File: src/rtl/pwm_capture_if.sv
// Measurement result bus of the PWM capture block.
interface pwm_capture_if #(
    parameter int CNT_W = 31
);
    // valid is a one-cycle strobe with no ready/backpressure: the consumer must take
    // period_count/high_count in the cycle valid is high; they hold until the next
    // publish, a timeout (forced to 0) or reset.
    logic [CNT_W-1:0] period_count;
    logic [CNT_W-1:0] high_count;
    logic             valid;
    logic             timeout;
    logic [1:0]       state;

    modport master (output period_count, high_count, valid, timeout, state);
    modport slave  (input  period_count, high_count, valid, timeout, state);
endinterface

File: src/rtl/pwm_capture.sv
// Measures period and high time of an asynchronous PWM line in m_clock cycles,
// publishing one coherent {period, high} pair per PWM period and flagging a stalled line.
module pwm_capture #(
    parameter int CNT_W   = 31,
    parameter int TIMEOUT = 70000
) (
    input  logic          m_clock,
    input  logic          p_reset,
    input  logic          enable,
    input  logic          pwm_in,
    pwm_capture_if.master meas
);
    localparam logic [CNT_W-1:0] LIMIT = CNT_W'(TIMEOUT);
    localparam logic [CNT_W-1:0] ONE   = CNT_W'(1);

    typedef enum logic [1:0] {
        IDLE = 2'd0,
        HIGH = 2'd1,
        LOW  = 2'd2
    } state_t;

    state_t           state, state_nxt;
    logic             s1, s2, s3;
    logic             rise, fall, at_limit;
    logic             publish, expire;
    logic [CNT_W-1:0] per_cnt, hi_cnt, hi_hold;
    logic [CNT_W-1:0] period_count, high_count;
    logic             valid, timeout;

    assign rise     = s2 & ~s3;
    assign fall     = ~s2 & s3;
    assign at_limit = (per_cnt == LIMIT);

    always_comb begin
        state_nxt = state;
        publish   = 1'b0;
        expire    = 1'b0;
        if (!enable) begin
            state_nxt = IDLE;
        end else begin
            case (state)
                IDLE: if (rise) state_nxt = HIGH;
                HIGH: begin
                    if (at_limit && !rise) begin
                        state_nxt = IDLE;
                        expire    = 1'b1;
                    end else if (fall) begin
                        state_nxt = LOW;
                    end
                end
                LOW: begin
                    // A rise on the saturating cycle still publishes: rise wins over timeout.
                    if (rise) begin
                        state_nxt = HIGH;
                        publish   = 1'b1;
                    end else if (at_limit) begin
                        state_nxt = IDLE;
                        expire    = 1'b1;
                    end
                end
                default: state_nxt = IDLE;
            endcase
        end
    end

    always_ff @(posedge m_clock) begin
        if (p_reset) state <= IDLE;
        else         state <= state_nxt;
    end

    always_ff @(posedge m_clock) begin
        if (p_reset) begin
            s1           <= 1'b0;
            s2           <= 1'b0;
            s3           <= 1'b0;
            per_cnt      <= '0;
            hi_cnt       <= '0;
            hi_hold      <= '0;
            period_count <= '0;
            high_count   <= '0;
            valid        <= 1'b0;
            timeout      <= 1'b0;
        end else begin
            s1    <= pwm_in;
            s2    <= s1;
            s3    <= s2;
            valid <= publish;
            if (!enable) begin
                per_cnt <= '0;
                hi_cnt  <= '0;
                hi_hold <= '0;
                timeout <= 1'b0;
            end else begin
                if (rise)           per_cnt <= ONE;
                else if (!at_limit) per_cnt <= per_cnt + ONE;

                if (rise)                       hi_cnt <= ONE;
                else if (s2 && hi_cnt != LIMIT) hi_cnt <= hi_cnt + ONE;

                if (fall) hi_hold <= hi_cnt;

                if (publish) begin
                    period_count <= per_cnt;
                    high_count   <= hi_hold;
                    timeout      <= 1'b0;
                end else if (expire) begin
                    period_count <= '0;
                    high_count   <= '0;
                    timeout      <= 1'b1;
                end
            end
        end
    end

    assign meas.period_count = period_count;
    assign meas.high_count   = high_count;
    assign meas.valid        = valid;
    assign meas.timeout      = timeout;
    assign meas.state        = state;
endmodule

File: src/flat_wrapper.sv
// flat-port wrapper written by rule: the top's interface ports become plain ports
module pwm_capture_flat 
#(
    parameter int CNT_W   = 31,
    parameter int TIMEOUT = 70000
)
  (m_clock, p_reset, enable, pwm_in, meas_period_count, meas_high_count, meas_valid, meas_timeout, meas_state);
  pwm_capture_if #(.CNT_W(CNT_W)) meas_i ();
  input  logic m_clock;
  input  logic p_reset;
  input  logic enable;
  input  logic pwm_in;
  output wire logic [$bits(meas_i.period_count)-1:0] meas_period_count;
  output wire logic [$bits(meas_i.high_count)-1:0] meas_high_count;
  output wire logic [$bits(meas_i.valid)-1:0] meas_valid;
  output wire logic [$bits(meas_i.timeout)-1:0] meas_timeout;
  output wire logic [$bits(meas_i.state)-1:0] meas_state;
  assign meas_period_count = meas_i.period_count;
  assign meas_high_count = meas_i.high_count;
  assign meas_valid = meas_i.valid;
  assign meas_timeout = meas_i.timeout;
  assign meas_state = meas_i.state;
  pwm_capture #(.CNT_W(CNT_W), .TIMEOUT(TIMEOUT)) u_core (.m_clock(m_clock), .p_reset(p_reset), .enable(enable), .pwm_in(pwm_in), .meas(meas_i));
endmodule
File: config.mk
export PLATFORM = ihp-sg13g2
export DESIGN_NAME = pwm_capture_flat
export DESIGN_NICKNAME = d
export VERILOG_FILES = /design/src/rtl/pwm_capture_if.sv /design/src/rtl/pwm_capture.sv /design/src/flat_wrapper.sv
export SDC_FILE = /design/constraint.sdc
export NUM_CORES = 1
export LEC_CHECK = 0
export BUFFER_PORTS_ARGS = -buffer_cell sg13g2_buf_1
export CAP_MARGIN = 15
export CELL_PAD_IN_SITES_DETAIL_PLACEMENT = 0
export CELL_PAD_IN_SITES_GLOBAL_PLACEMENT = 2
export CORE_ASPECT_RATIO = 1.75
export CORE_MARGIN = 22
export CORE_UTILIZATION = 40
export DETAILED_ROUTE_END_ITERATION = 6
export PLACE_DENSITY = 0.85
export RECOVER_POWER = 50
export SYNTH_ARGS = -nofsm -noshare
export SYNTH_HDL_FRONTEND = slang
export SYNTH_SLANG_ARGS = --single-unit
File: constraint.sdc
create_clock -name m_clock -period 2.3 [get_ports m_clock]
set_input_delay 0.46 -clock m_clock [delete_from_list [all_inputs] [get_ports m_clock]]
set_output_delay 0.46 -clock m_clock [all_outputs]
set_load 0.02 [all_outputs]
Word level (Yosys, flattened, before mapping)

Index checks and enable logic that the tools add are counted.

Add/subtract/negate cells: 2
Eq/ne operators: 8
Mux-type cells: 21
Bitwise logic cells: 5
Reductions and logical operators: 11

Operators by type and width:

| operator              | number |
|---|---|
| $mux 31               | 3 |
| $add 31x1->31 const B | 2 |
| $eq 31x17->1 const B  | 1 |
| $ne 31x17->1 const B  | 1 |
| $mux 1                | 11 |
| $mux 2                | 5 |
| $ne 3x1->1 const B    | 2 |
| $pmux 2 s3            | 1 |
| $reduce_or 3->1       | 2 |
| $ne 2x1->1 const B    | 2 |
| $reduce_bool 2->1     | 2 |
| $not 1->1             | 3 |
| $reduce_and 3->1      | 1 |
| $and 1x1->1           | 2 |
| $eq 2x1->1 const B    | 1 |
| $eq 2x2->1 const B    | 1 |
| $logic_and 1x1->1     | 2 |
| $logic_not 2->1       | 1 |
| $pmux 1 s2            | 1 |
| $reduce_and 2->1      | 1 |
| $reduce_or 2->1       | 1 |
| $logic_not 1->1       | 1 |

Flip-flop bits (word level): 162
Output and inout bits: 66
Logic and storage cells: 60

Depth between registers and ports, before layout

Gate-level depths: netlist of the first run.

Word-level depth: 9
Mapped depth: 8

Worst setup path before layout of the first run

No wires, ideal clock.

Path type: reg2reg
From: reg u_core.hi_cnt[9]
To: reg u_core.hi_cnt[30]
Arrival: 1273 ps
Path slack: 903 ps
Cell stages (with the launch flop): 8
Buffers on the path: 2
Path through: dfrbpq_1 > buf_8 > nand4_1 > nor4_2 > nand4_1 > buf_4 > or4_1 > a21oi_2

Longest elaborated chain between the ends: 2

RTL lines:

| element                                               | RTL line          | source |
|---|---|---|
| start: declaration                                    | pwm_capture.sv:26 | `logic [CNT_W-1:0] per_cnt, hi_cnt, hi_hold;` |
| start signal: assignment                              | pwm_capture.sv:98 | `else if (s2 && hi_cnt != LIMIT) hi_cnt <= hi_cnt + ONE;` |
| branches (longest 2 deep; another with $add 31x1->31) | n/a               |  |

Several ways; the timed one is not identified.
A chain may end at the register's enable or synchronous reset.

Worst setup path after layout of the first run

From: reg u_core.per_cnt[4]
To: reg u_core.high_count[23], in the netlist u_core.meas.high_count[23]

Longest elaborated chain between the ends: 7

RTL lines:

| element                                     | RTL line                             | source |
|---|---|---|
| start: declaration                          | pwm_capture.sv:26                    |  |
| start signal: assignment                    | pwm_capture.sv:95                    | `else if (!at_limit) per_cnt <= per_cnt + ONE;` |
| $eq 31x17->1 (*)                            | pwm_capture.sv:32                    | `assign at_limit = (per_cnt == LIMIT);` |
| $mux 1 or $logic_and 1x1->1 (tied branches) | pwm_capture.sv:56, pwm_capture.sv:44 |  |
| $mux 1, on equally long branches            | pwm_capture.sv:53, pwm_capture.sv:44 |  |
| $pmux 1 s2 (*)                              | pwm_capture.sv:41                    | `case (state)` |
| $mux 1 (*)                                  | pwm_capture.sv:38                    | `if (!enable) begin` |
| $reduce_bool 2->1 (no line) (*)             | n/a                                  |  |
| $reduce_and 2->1 (no line) (*)              | n/a                                  |  |
| end signal: assignment                      | pwm_capture.sv:104                   | `high_count <= hi_hold;` |
| end: declaration                            | pwm_capture.sv:27                    | `logic [CNT_W-1:0] period_count, high_count;` |

Every way passes the cells marked *; elsewhere a longest branch is shown, timed or not.

==> results of run 1 <==
[worst max-delay path, cell delays in order, from the launching register on]
cell      delay (ps)
dfrbpq_1         240
and4_1           290
nand3_1          140
nor4_1           300
buf_1            270
buf_1            230
o21ai_1          100
[sequential cells by signal, indices dropped and copies added, names as in the netlist]
| name | count |
|---|---|
| u_core.hi_hold | 31 |
| u_core.hi_cnt | 31 |
| u_core.meas.timeout | 1 |
| u_core.meas.state | 2 |
| u_core.meas.valid | 1 |
| u_core.per_cnt | 31 |
| u_core.meas.high_count | 31 |
| u_core.s2 | 1 |
| u_core.s3 | 1 |
| u_core.s1 | 1 |
| u_core.meas.period_count | 31 |
[cells by family after synthesis]
family / after synthesis / synth area share [%]
AND/OR/NAND/NOR: 389 / 23.0
AO/OA/AOI/OAI: 176 / 12.0
flip-flops: 162 / 55.0
buffers and inverters: 93 / 4.84
XOR/XNOR: 52 / 5.23
other: 1 / 0.0503
[power by group through the flow]
stage | combinational (mW) | sequential, mW | clock [mW]
global placement | 0.0969 | 3.86 | 0
finish | 0.0993 | 3.83 | 3.00
floorplan | 0.0723 | 3.85 | 0
detailed placement | 0.0964 | 3.86 | 0
CTS | 0.0968 | 3.82 | 3.04
global route | 0.116 | 3.82 | 3.16
[final cells by class]
| type | count | area (um^2) |
|---|---|---|
| inverter | 9 | 49.0 |
| clock buffer | 49 | 1500 |
| fill | 2120 | 18200 |
| timing repair buffer | 155 | 1130 |
| sequential | 162 | 7940 |
| tie | 162 | 1180 |
| clock inverter | 2 | 10.9 |
| multi-input combinational | 617 | 5800 |
[Yosys cell counts]
cell,count,area share [%]
tiehi,1,0.050
xor2_1,31,3.1
buf_2,9,0.57
or3_2,2,0.20
buf_4,1,0.10
dfrbpq_1,162,55
nor2b_1,71,4.5
nor3_1,9,0.57
nand3b_1,2,0.18
and2_1,10,0.63
inv_1,9,0.34
buf_8,1,0.16
o21ai_1,72,4.5
nand4_1,20,1.5
a22oi_1,62,4.7
a21o_1,1,0.088
and4_1,9,0.90
a221oi_1,2,0.20
a21oi_2,1,0.10
nor4_2,1,0.15
buf_1,73,3.7
a21oi_1,38,2.4
nand2b_1,8,0.50
nor2_1,61,3.1
nand3_1,27,1.7
nand2_1,148,7.4
nor4_1,17,1.3
or4_1,3,0.30
xnor2_1,21,2.1
or3_1,1,0.088
[path summary, 6_finish.rpt]
check / to / slack, ps / cells after the start
setup reg to reg: u_core.meas.high_count[23] / 600 / 6
hold / removal: u_core.s1 / 230 / 2
hold reg to reg: u_core.hi_hold[22] / 300 / 2
setup / recovery: u_core.meas.high_count[23] / 600 / 6
[routing by layer]
metal | vias up | global-route usage, % | wire, um
Metal1 | 3516 | - | -
Metal4 | 0 | 0.0559 | 560
Metal2 | 2836 | 20.0 | 17300
Metal5 | - | 0 | 0
Metal3 | 88 | 8.77 | 9980
[per-stage QoR]
stage / utilization [%] / power, mW / instances
final: 49.2 / 6.92 / 1156
after CTS: 49.2 / 6.96 / 1156
after global routing: 49.2 / 7.09 / 1156
after detailed placement: 44.9 / 3.95 / 1105
after global placement: 44.9 / 3.95 / 1105
after floorplan: - / 3.93 / 1034
==> impl_metrics.toml, run 1 <==
[min_path]
hp-start = "pwm_in"
hold_class = "primary input to register"

[critical_path]
cp.required_ps = 2540
endpoint_kind = "register"
path_class = "register to register"
cp_data_arrival_time_ps = 1940
startpoint = "u_core.per_cnt[4]"
rr_startpoint = "u_core.per_cnt[4]"
crit_fanout = 8
cp-start-kind = "register"

[finish]
drive_above_1_share_pct = 4.67
fin_area_um2 = 17600
final_cell_mix = "dfrbpq_1 (162), tiehi (162), buf_1 (154), nand2_1 (148), o21ai_1 (72)"
final_nets = 1160
area_growth_pct = 21.9
antenna_cells = 0

[timing]
worstMarginPinSlew_ps = 430
rsz0062_at_grt = "no"
slew_headroom_pct = 82.8
finalCritPeriodShare_pct = 73.9
period_minus_slack_ps = 1700
hold_slack_ps = 233
worst_slack_ps = 601
slew_viol_final = 0
setup_viol = 0
skew_ps = 10.8
final_hold_viol_count = 0
max_freq_mhz = 589
drv_fanout = 1
setup_tns_ps = 0

[global_route]
grt_pass1_wl_mm = 44.3
antenna_found_initial = 0
grt_usage_pct = 6.86
grt_max_degree = 17
grt_pass1_vias = 6625
grt.overflow.total = 0

[power_and_ir_drop]
pwr_density_cell_nw_per_um2 = 393
swShare_pct = 14.7
p_seq_share_pct = 55.2
leakagePower_nw = 1210
pwr-share-clk_pct = 43.3
peakVddDrop_mv = 8.48
power_switching_mw = 1.02
intPower_mw = 5.90
comb_power_share_pct = 1.4

[die]
die_w_um = 188
ioPinCount = 70
die_y_um = 295
core_um2 = 35800
rows = 66
nWellTaps = 0
start_util_pct = 40.3
dieArea_um2 = 55400

[route]
routed_wl_mm = 27.8
via_count = 6440
drt-vias-per-instance = 5.57
first_iter_violations = 314
ant_nets = 0
post_drt_wl_per_cell_um = 24.0
drt_first_pass_iters = 4
drc = 0

[yosys]
seq_area_frac_synth_pct = 55.0
syn_area_um2 = 14400
syn_avg_cell_area_um2 = 16.5
yosysWarnings = 1
syn-instance-count = 873
synth_seq_cells = 162
ys_types = 30

[cts]
clockRootBuffer = "buf_8"
cts_max_level = 5
cts_buffer_depth = 3
ctsHoldBuffers = 0
clkLatencyLatePin_ps = 370
numClockSinks = 162
cts_resized = 0
cts_buffers = 49
tritoncts = "built"
post_cts.repair.setup_buffers = 0
cts.clk_slew.worst_paths_ps = 30

[placed_design]
place_area_um2 = 16100
io_buffers = 69
dp_hpwl_mm = 21.4
gp_congestion = 0.494
place_ws_ps = 580

[run_status]
status = "finished with violations"
violations = "max-fanout violations"

[job]
maxCapViolCount = 0
Power figures use the tool's default switching activity.
==> inputs of run 2 (changes only) <==
clock period = 1.7 ns   (was 2.3 ns; I/O delays follow)
==> impl_metrics.toml, run 2 (synthesized netlist as in run 1, its figures left out) <==
[die]
start_util_pct = 40.3
nWellTaps = 0
die_y_um = 295
rows = 66
die_w_um = 188
dieArea_um2 = 55400
core_um2 = 35800
ioPinCount = 70

[cts]
cts_resized = 0
cts.clk_slew.worst_paths_ps = 30
numClockSinks = 162
clkLatencyLatePin_ps = 380
ctsHoldBuffers = 0
tritoncts = "built"
clockRootBuffer = "buf_8"
cts_buffer_depth = 3
cts_buffers = 49
cts_max_level = 5
post_cts.repair.setup_buffers = 0

[critical_path]
r2r-end = "u_core.meas.high_count[2]"
rrSetupSlack_ps = 190
rr_startpoint = "u_core.per_cnt[16]"
ff2ff_path_depth = 6
path_class = "register to register"
cp_data_arrival_time_ps = 1750
crit_fanout = 8
cp-start-kind = "register"
cp.required_ps = 1940
endpoint_kind = "register"

[timing]
finalCritPeriodShare_pct = 88.9
worst_slack_ps = 189
slew_headroom_pct = 86.5
drv_fanout = 1
worstMarginPinSlew_ps = 338
setup_viol = 0
rsz0062_at_grt = "no"
max_freq_mhz = 662
final_hold_viol_count = 0
skew_ps = 8.84
slew_viol_final = 0
setup_tns_ps = 0
period_minus_slack_ps = 1510

[global_route]
grt_usage_pct = 6.96
grt_pass1_vias = 6694
grt_pass1_wl_mm = 44.5
grt_max_degree = 17
antenna_found_initial = 1
grt.overflow.total = 0

[placed_design]
dp_hpwl_mm = 22.0
place_ws_ps = 168
io_buffers = 69
gp_congestion = 0.495

[route]
routed_wl_mm = 28.3
via_count = 6511
ant_nets = 0
drt_first_pass_iters = 4
drt-vias-per-instance = 5.55
post_drt_wl_per_cell_um = 24.1
first_iter_violations = 297
drc = 0

[power_and_ir_drop]
p_seq_share_pct = 55.2
swShare_pct = 14.8
comb_power_share_pct = 1.5
leakagePower_nw = 1200
intPower_mw = 7.99
pwr-share-clk_pct = 43.3
pwr_density_cell_nw_per_um2 = 529
peakVddDrop_mv = 7.44
power_switching_mw = 1.39

[finish]
antenna_cells = 0
final_cell_mix = "buf_1 (168), dfrbpq_1 (162), tiehi (162), nand2_1 (148), o21ai_1 (72)"
drive_above_1_share_pct = 4.86
mostFrequentLayoutCell = "buf_1"
area_growth_pct = 22.8
final_nets = 1177

[run_status]
status = "finished with violations"
violations = "max-fanout violations"

[min_path]
hold_class = "primary input to register"
hold-path-cell-count = 2
hp-start = "pwm_in"
hold-path-endpoint = "u_core.s1"

[job]
maxCapViolCount = 0
[run 2: cell count changes in the layout (fill, tap and decap cells not counted)]
cell   previous run  this run
buf_1           154       168
buf_2             1         4
[run 2: per-stage QoR]
step / cells / hold slack [ps] / power, mW / utilization (%) / area, um^2
after floorplan: 1034 / 246 / 5.31 / - / 15600
after global placement: 1122 / 290 / 5.35 / 45.3 / 16200
after detailed placement: 1122 / 293 / 5.35 / 45.3 / 16200
after CTS: 1173 / 90.5 / 9.42 / 49.5 / 17700
after global routing: 1173 / 87.9 / 9.61 / 49.5 / 17700
final: 1173 / 118 / 9.37 / 49.5 / 17700
[run 2: critical path: stages (launching register included)]
cell      delay (ps)
dfrbpq_1         250
nor2b_1          170
nand4_1          190
nor4_1           230
buf_2            210
buf_1            220
o21ai_1          110
[run 2: per-layer routing]
layer   part of all wire [%]  global-route usage (%)  wire length (um)
Metal2                    63                    20.4             17700
Metal3                    36                    8.74             10100
Metal4                   1.7                  0.0879               477
Metal5                 0.028                       0                 8
[run 2: area by class of cell]
cell class	count	area, um^2
clock buffer	49	1500
clock inverter	2	10.9
fill	2137	18100
inverter	9	49.0
multi-input combinational	617	5800
sequential	162	7940
tie	162	1180
timing repair buffer	172	1260
[run 2: how the worst max path moves through the flow]
stage	from	end	slack, ps	cells past startpoint
2_1_floorplan	u_core.hi_cnt[9]	u_core.hi_cnt[30]	300	7
3_3_place_gp	enable	u_core.meas.period_count[13]	180	7
3_5_place_dp	enable	u_core.meas.period_count[1]	170	7
4_1_cts	u_core.per_cnt[16]	u_core.meas.high_count[26]	170	6
5_1_grt	u_core.per_cnt[16]	u_core.meas.high_count[2]	30	6
6_report	u_core.per_cnt[16]	u_core.meas.high_count[2]	190	6
[run 2: power groups by stage]
stage	clock, mW	sequential, mW	combinational [mW]
2_1_floorplan	0	5.21	0.0977
5_1_grt	4.28	5.17	0.159
3_5_place_dp	0	5.22	0.134
6_report	4.06	5.17	0.137
4_1_cts	4.12	5.17	0.134
3_3_place_gp	0	5.22	0.135
==> inputs of run 3 (changes only) <==
==> constraint.sdc (replaced) <==
create_clock -name m_clock -period 1.7 [get_ports m_clock]
set_input_delay 0.085 -clock m_clock [delete_from_list [all_inputs] [get_ports m_clock]]
set_output_delay 0.085 -clock m_clock [all_outputs]
set_load 0.02 [all_outputs]
==> impl_metrics.toml, run 3 (synthesized netlist as in run 1, its figures left out) <==
[run_status]
status = "finished with violations"
violations = "max-fanout violations"

[cts]
cts_buffers = 49
clockRootBuffer = "buf_8"
clkLatencyLatePin_ps = 370
cts_max_level = 5
numClockSinks = 162
cts_buffer_depth = 3
post_cts.repair.setup_buffers = 0
tritoncts = "built"
cts.clk_slew.worst_paths_ps = 30
ctsHoldBuffers = 2
cts_resized = 0

[global_route]
grt_max_degree = 17
grt.overflow.total = 0
grt_pass1_wl_mm = 44.4
grt_usage_pct = 6.92
grt_pass1_vias = 6593
antenna_found_initial = 0

[finish]
area_growth_pct = 23.5
final_nets = 1185
final_cell_mix = "buf_1 (168), dfrbpq_1 (162), tiehi (162), nand2_1 (148), o21ai_1 (72)"
utilization_pct = 49.8
antenna_cells = 0
stdcell_count = 1181
mostFrequentLayoutCell = "buf_1"
drive_above_1_share_pct = 5.33
fin_area_um2 = 17800

[timing]
skew_ps = 7.01
rsz0062_at_grt = "no"
max_freq_mhz = 681
slew_viol_final = 0
finalCritPeriodShare_pct = 86.4
worstMarginPinSlew_ps = 345
drv_fanout = 1
setup_tns_ps = 0
period_minus_slack_ps = 1470
slew_headroom_pct = 86.2
final_hold_viol_count = 0
setup_viol = 0

[min_path]
hold_class = "primary input to register"

[die]
ioPinCount = 70
die_y_um = 295
die_w_um = 188
nWellTaps = 0
start_util_pct = 40.3
dieArea_um2 = 55400
core_um2 = 35800
rows = 66

[power_and_ir_drop]
leakagePower_nw = 1190
pwr_density_cell_nw_per_um2 = 524
peakVddDrop_mv = 12.3

[route]
drc = 0
routed_wl_mm = 28.0
ant_nets = 0
drt_first_pass_iters = 4
first_iter_violations = 290
via_count = 6526
post_drt_wl_per_cell_um = 23.7
drt-vias-per-instance = 5.53

[critical_path]
cp.required_ps = 1950
path_delay_family = "simple AND/OR/NAND/NOR gates"
crit_path_max_incr_delay_ps = 260
rrSetupSlack_ps = 230
worstPathCellList = "nor4_1 > nand3_1 > nor4_1 > buf_1 > buf_2 > buf_1 > o21ai_1"
crit_path_top_delay_cell = "nor4_1"
path_class = "register to register"
endpoint_kind = "register"
cp-start-kind = "register"
cp_data_arrival_time_ps = 1710
crit_fanout = 8
critPathBufInv = 3

[placed_design]
place_area_um2 = 16300
dpl.cell_count = 1128
gp_congestion = 0.495
io_buffers = 69
dp_hpwl_mm = 21.9

[job]
maxCapViolCount = 0
## run 3: changes by cell type in the layout (fill, tap and decap cells not counted)
cell / delta
buf_2: +5
buf_8: +1
dlygate4sd3_1: +2
## run 3: final timing paths
kind	startpoint	end	depth (start not counted)
setup / recovery	u_core.per_cnt[17]	u_core.meas.period_count[23]	7
hold / removal	p_reset	u_core.meas.period_count[18]	4
setup reg to reg	u_core.per_cnt[17]	u_core.meas.period_count[23]	7
hold reg to reg	u_core.hi_hold[25]	u_core.hi_hold[25]	2
## run 3: metrics by stage
step	worst slack [ps]	hold WS (ps)	power [mW]
detailed placement	229	237	5.35
floorplan	303	175	5.31
finish	232	29.8	9.35
CTS	230	6.91	9.41
global route	67.6	12.1	9.60
global placement	266	239	5.35
## run 3: metal layers
metal | track usage (%) | wire length, um | vias to the layer above
Metal2 | 20.5 | 17800 | 2886
Metal3 | 8.61 | 9840 | 75
Metal4 | 0 | 376 | 0
Metal1 | - | - | 3565
Metal5 | 0 | 0 | -
## run 3: final cells by class
| class | instances | area, um^2 |
|---|---|---|
| inverter | 9 | 49.0 |
| timing repair buffer | 180 | 1360 |
| tie | 162 | 1180 |
| fill | 2151 | 18000 |
| clock buffer | 49 | 1500 |
| clock inverter | 2 | 10.9 |
| multi-input combinational | 617 | 5800 |
| sequential | 162 | 7940 |
## run 3: tightest hold or removal path, cell delays in order
cell     delay, ps
buf_1          110
nor2b_1         70
nand2_1         40
o21ai_1         50
## run 3: where the power goes
| part | internal (mW) | total (mW) | switching (mW) |
|---|---|---|---|
| Combinational | 0.0271 | 0.140 | 0.113 |
| Sequential | 5.17 | 5.18 | 0.00496 |
| Clock | 2.79 | 4.04 | 1.25 |
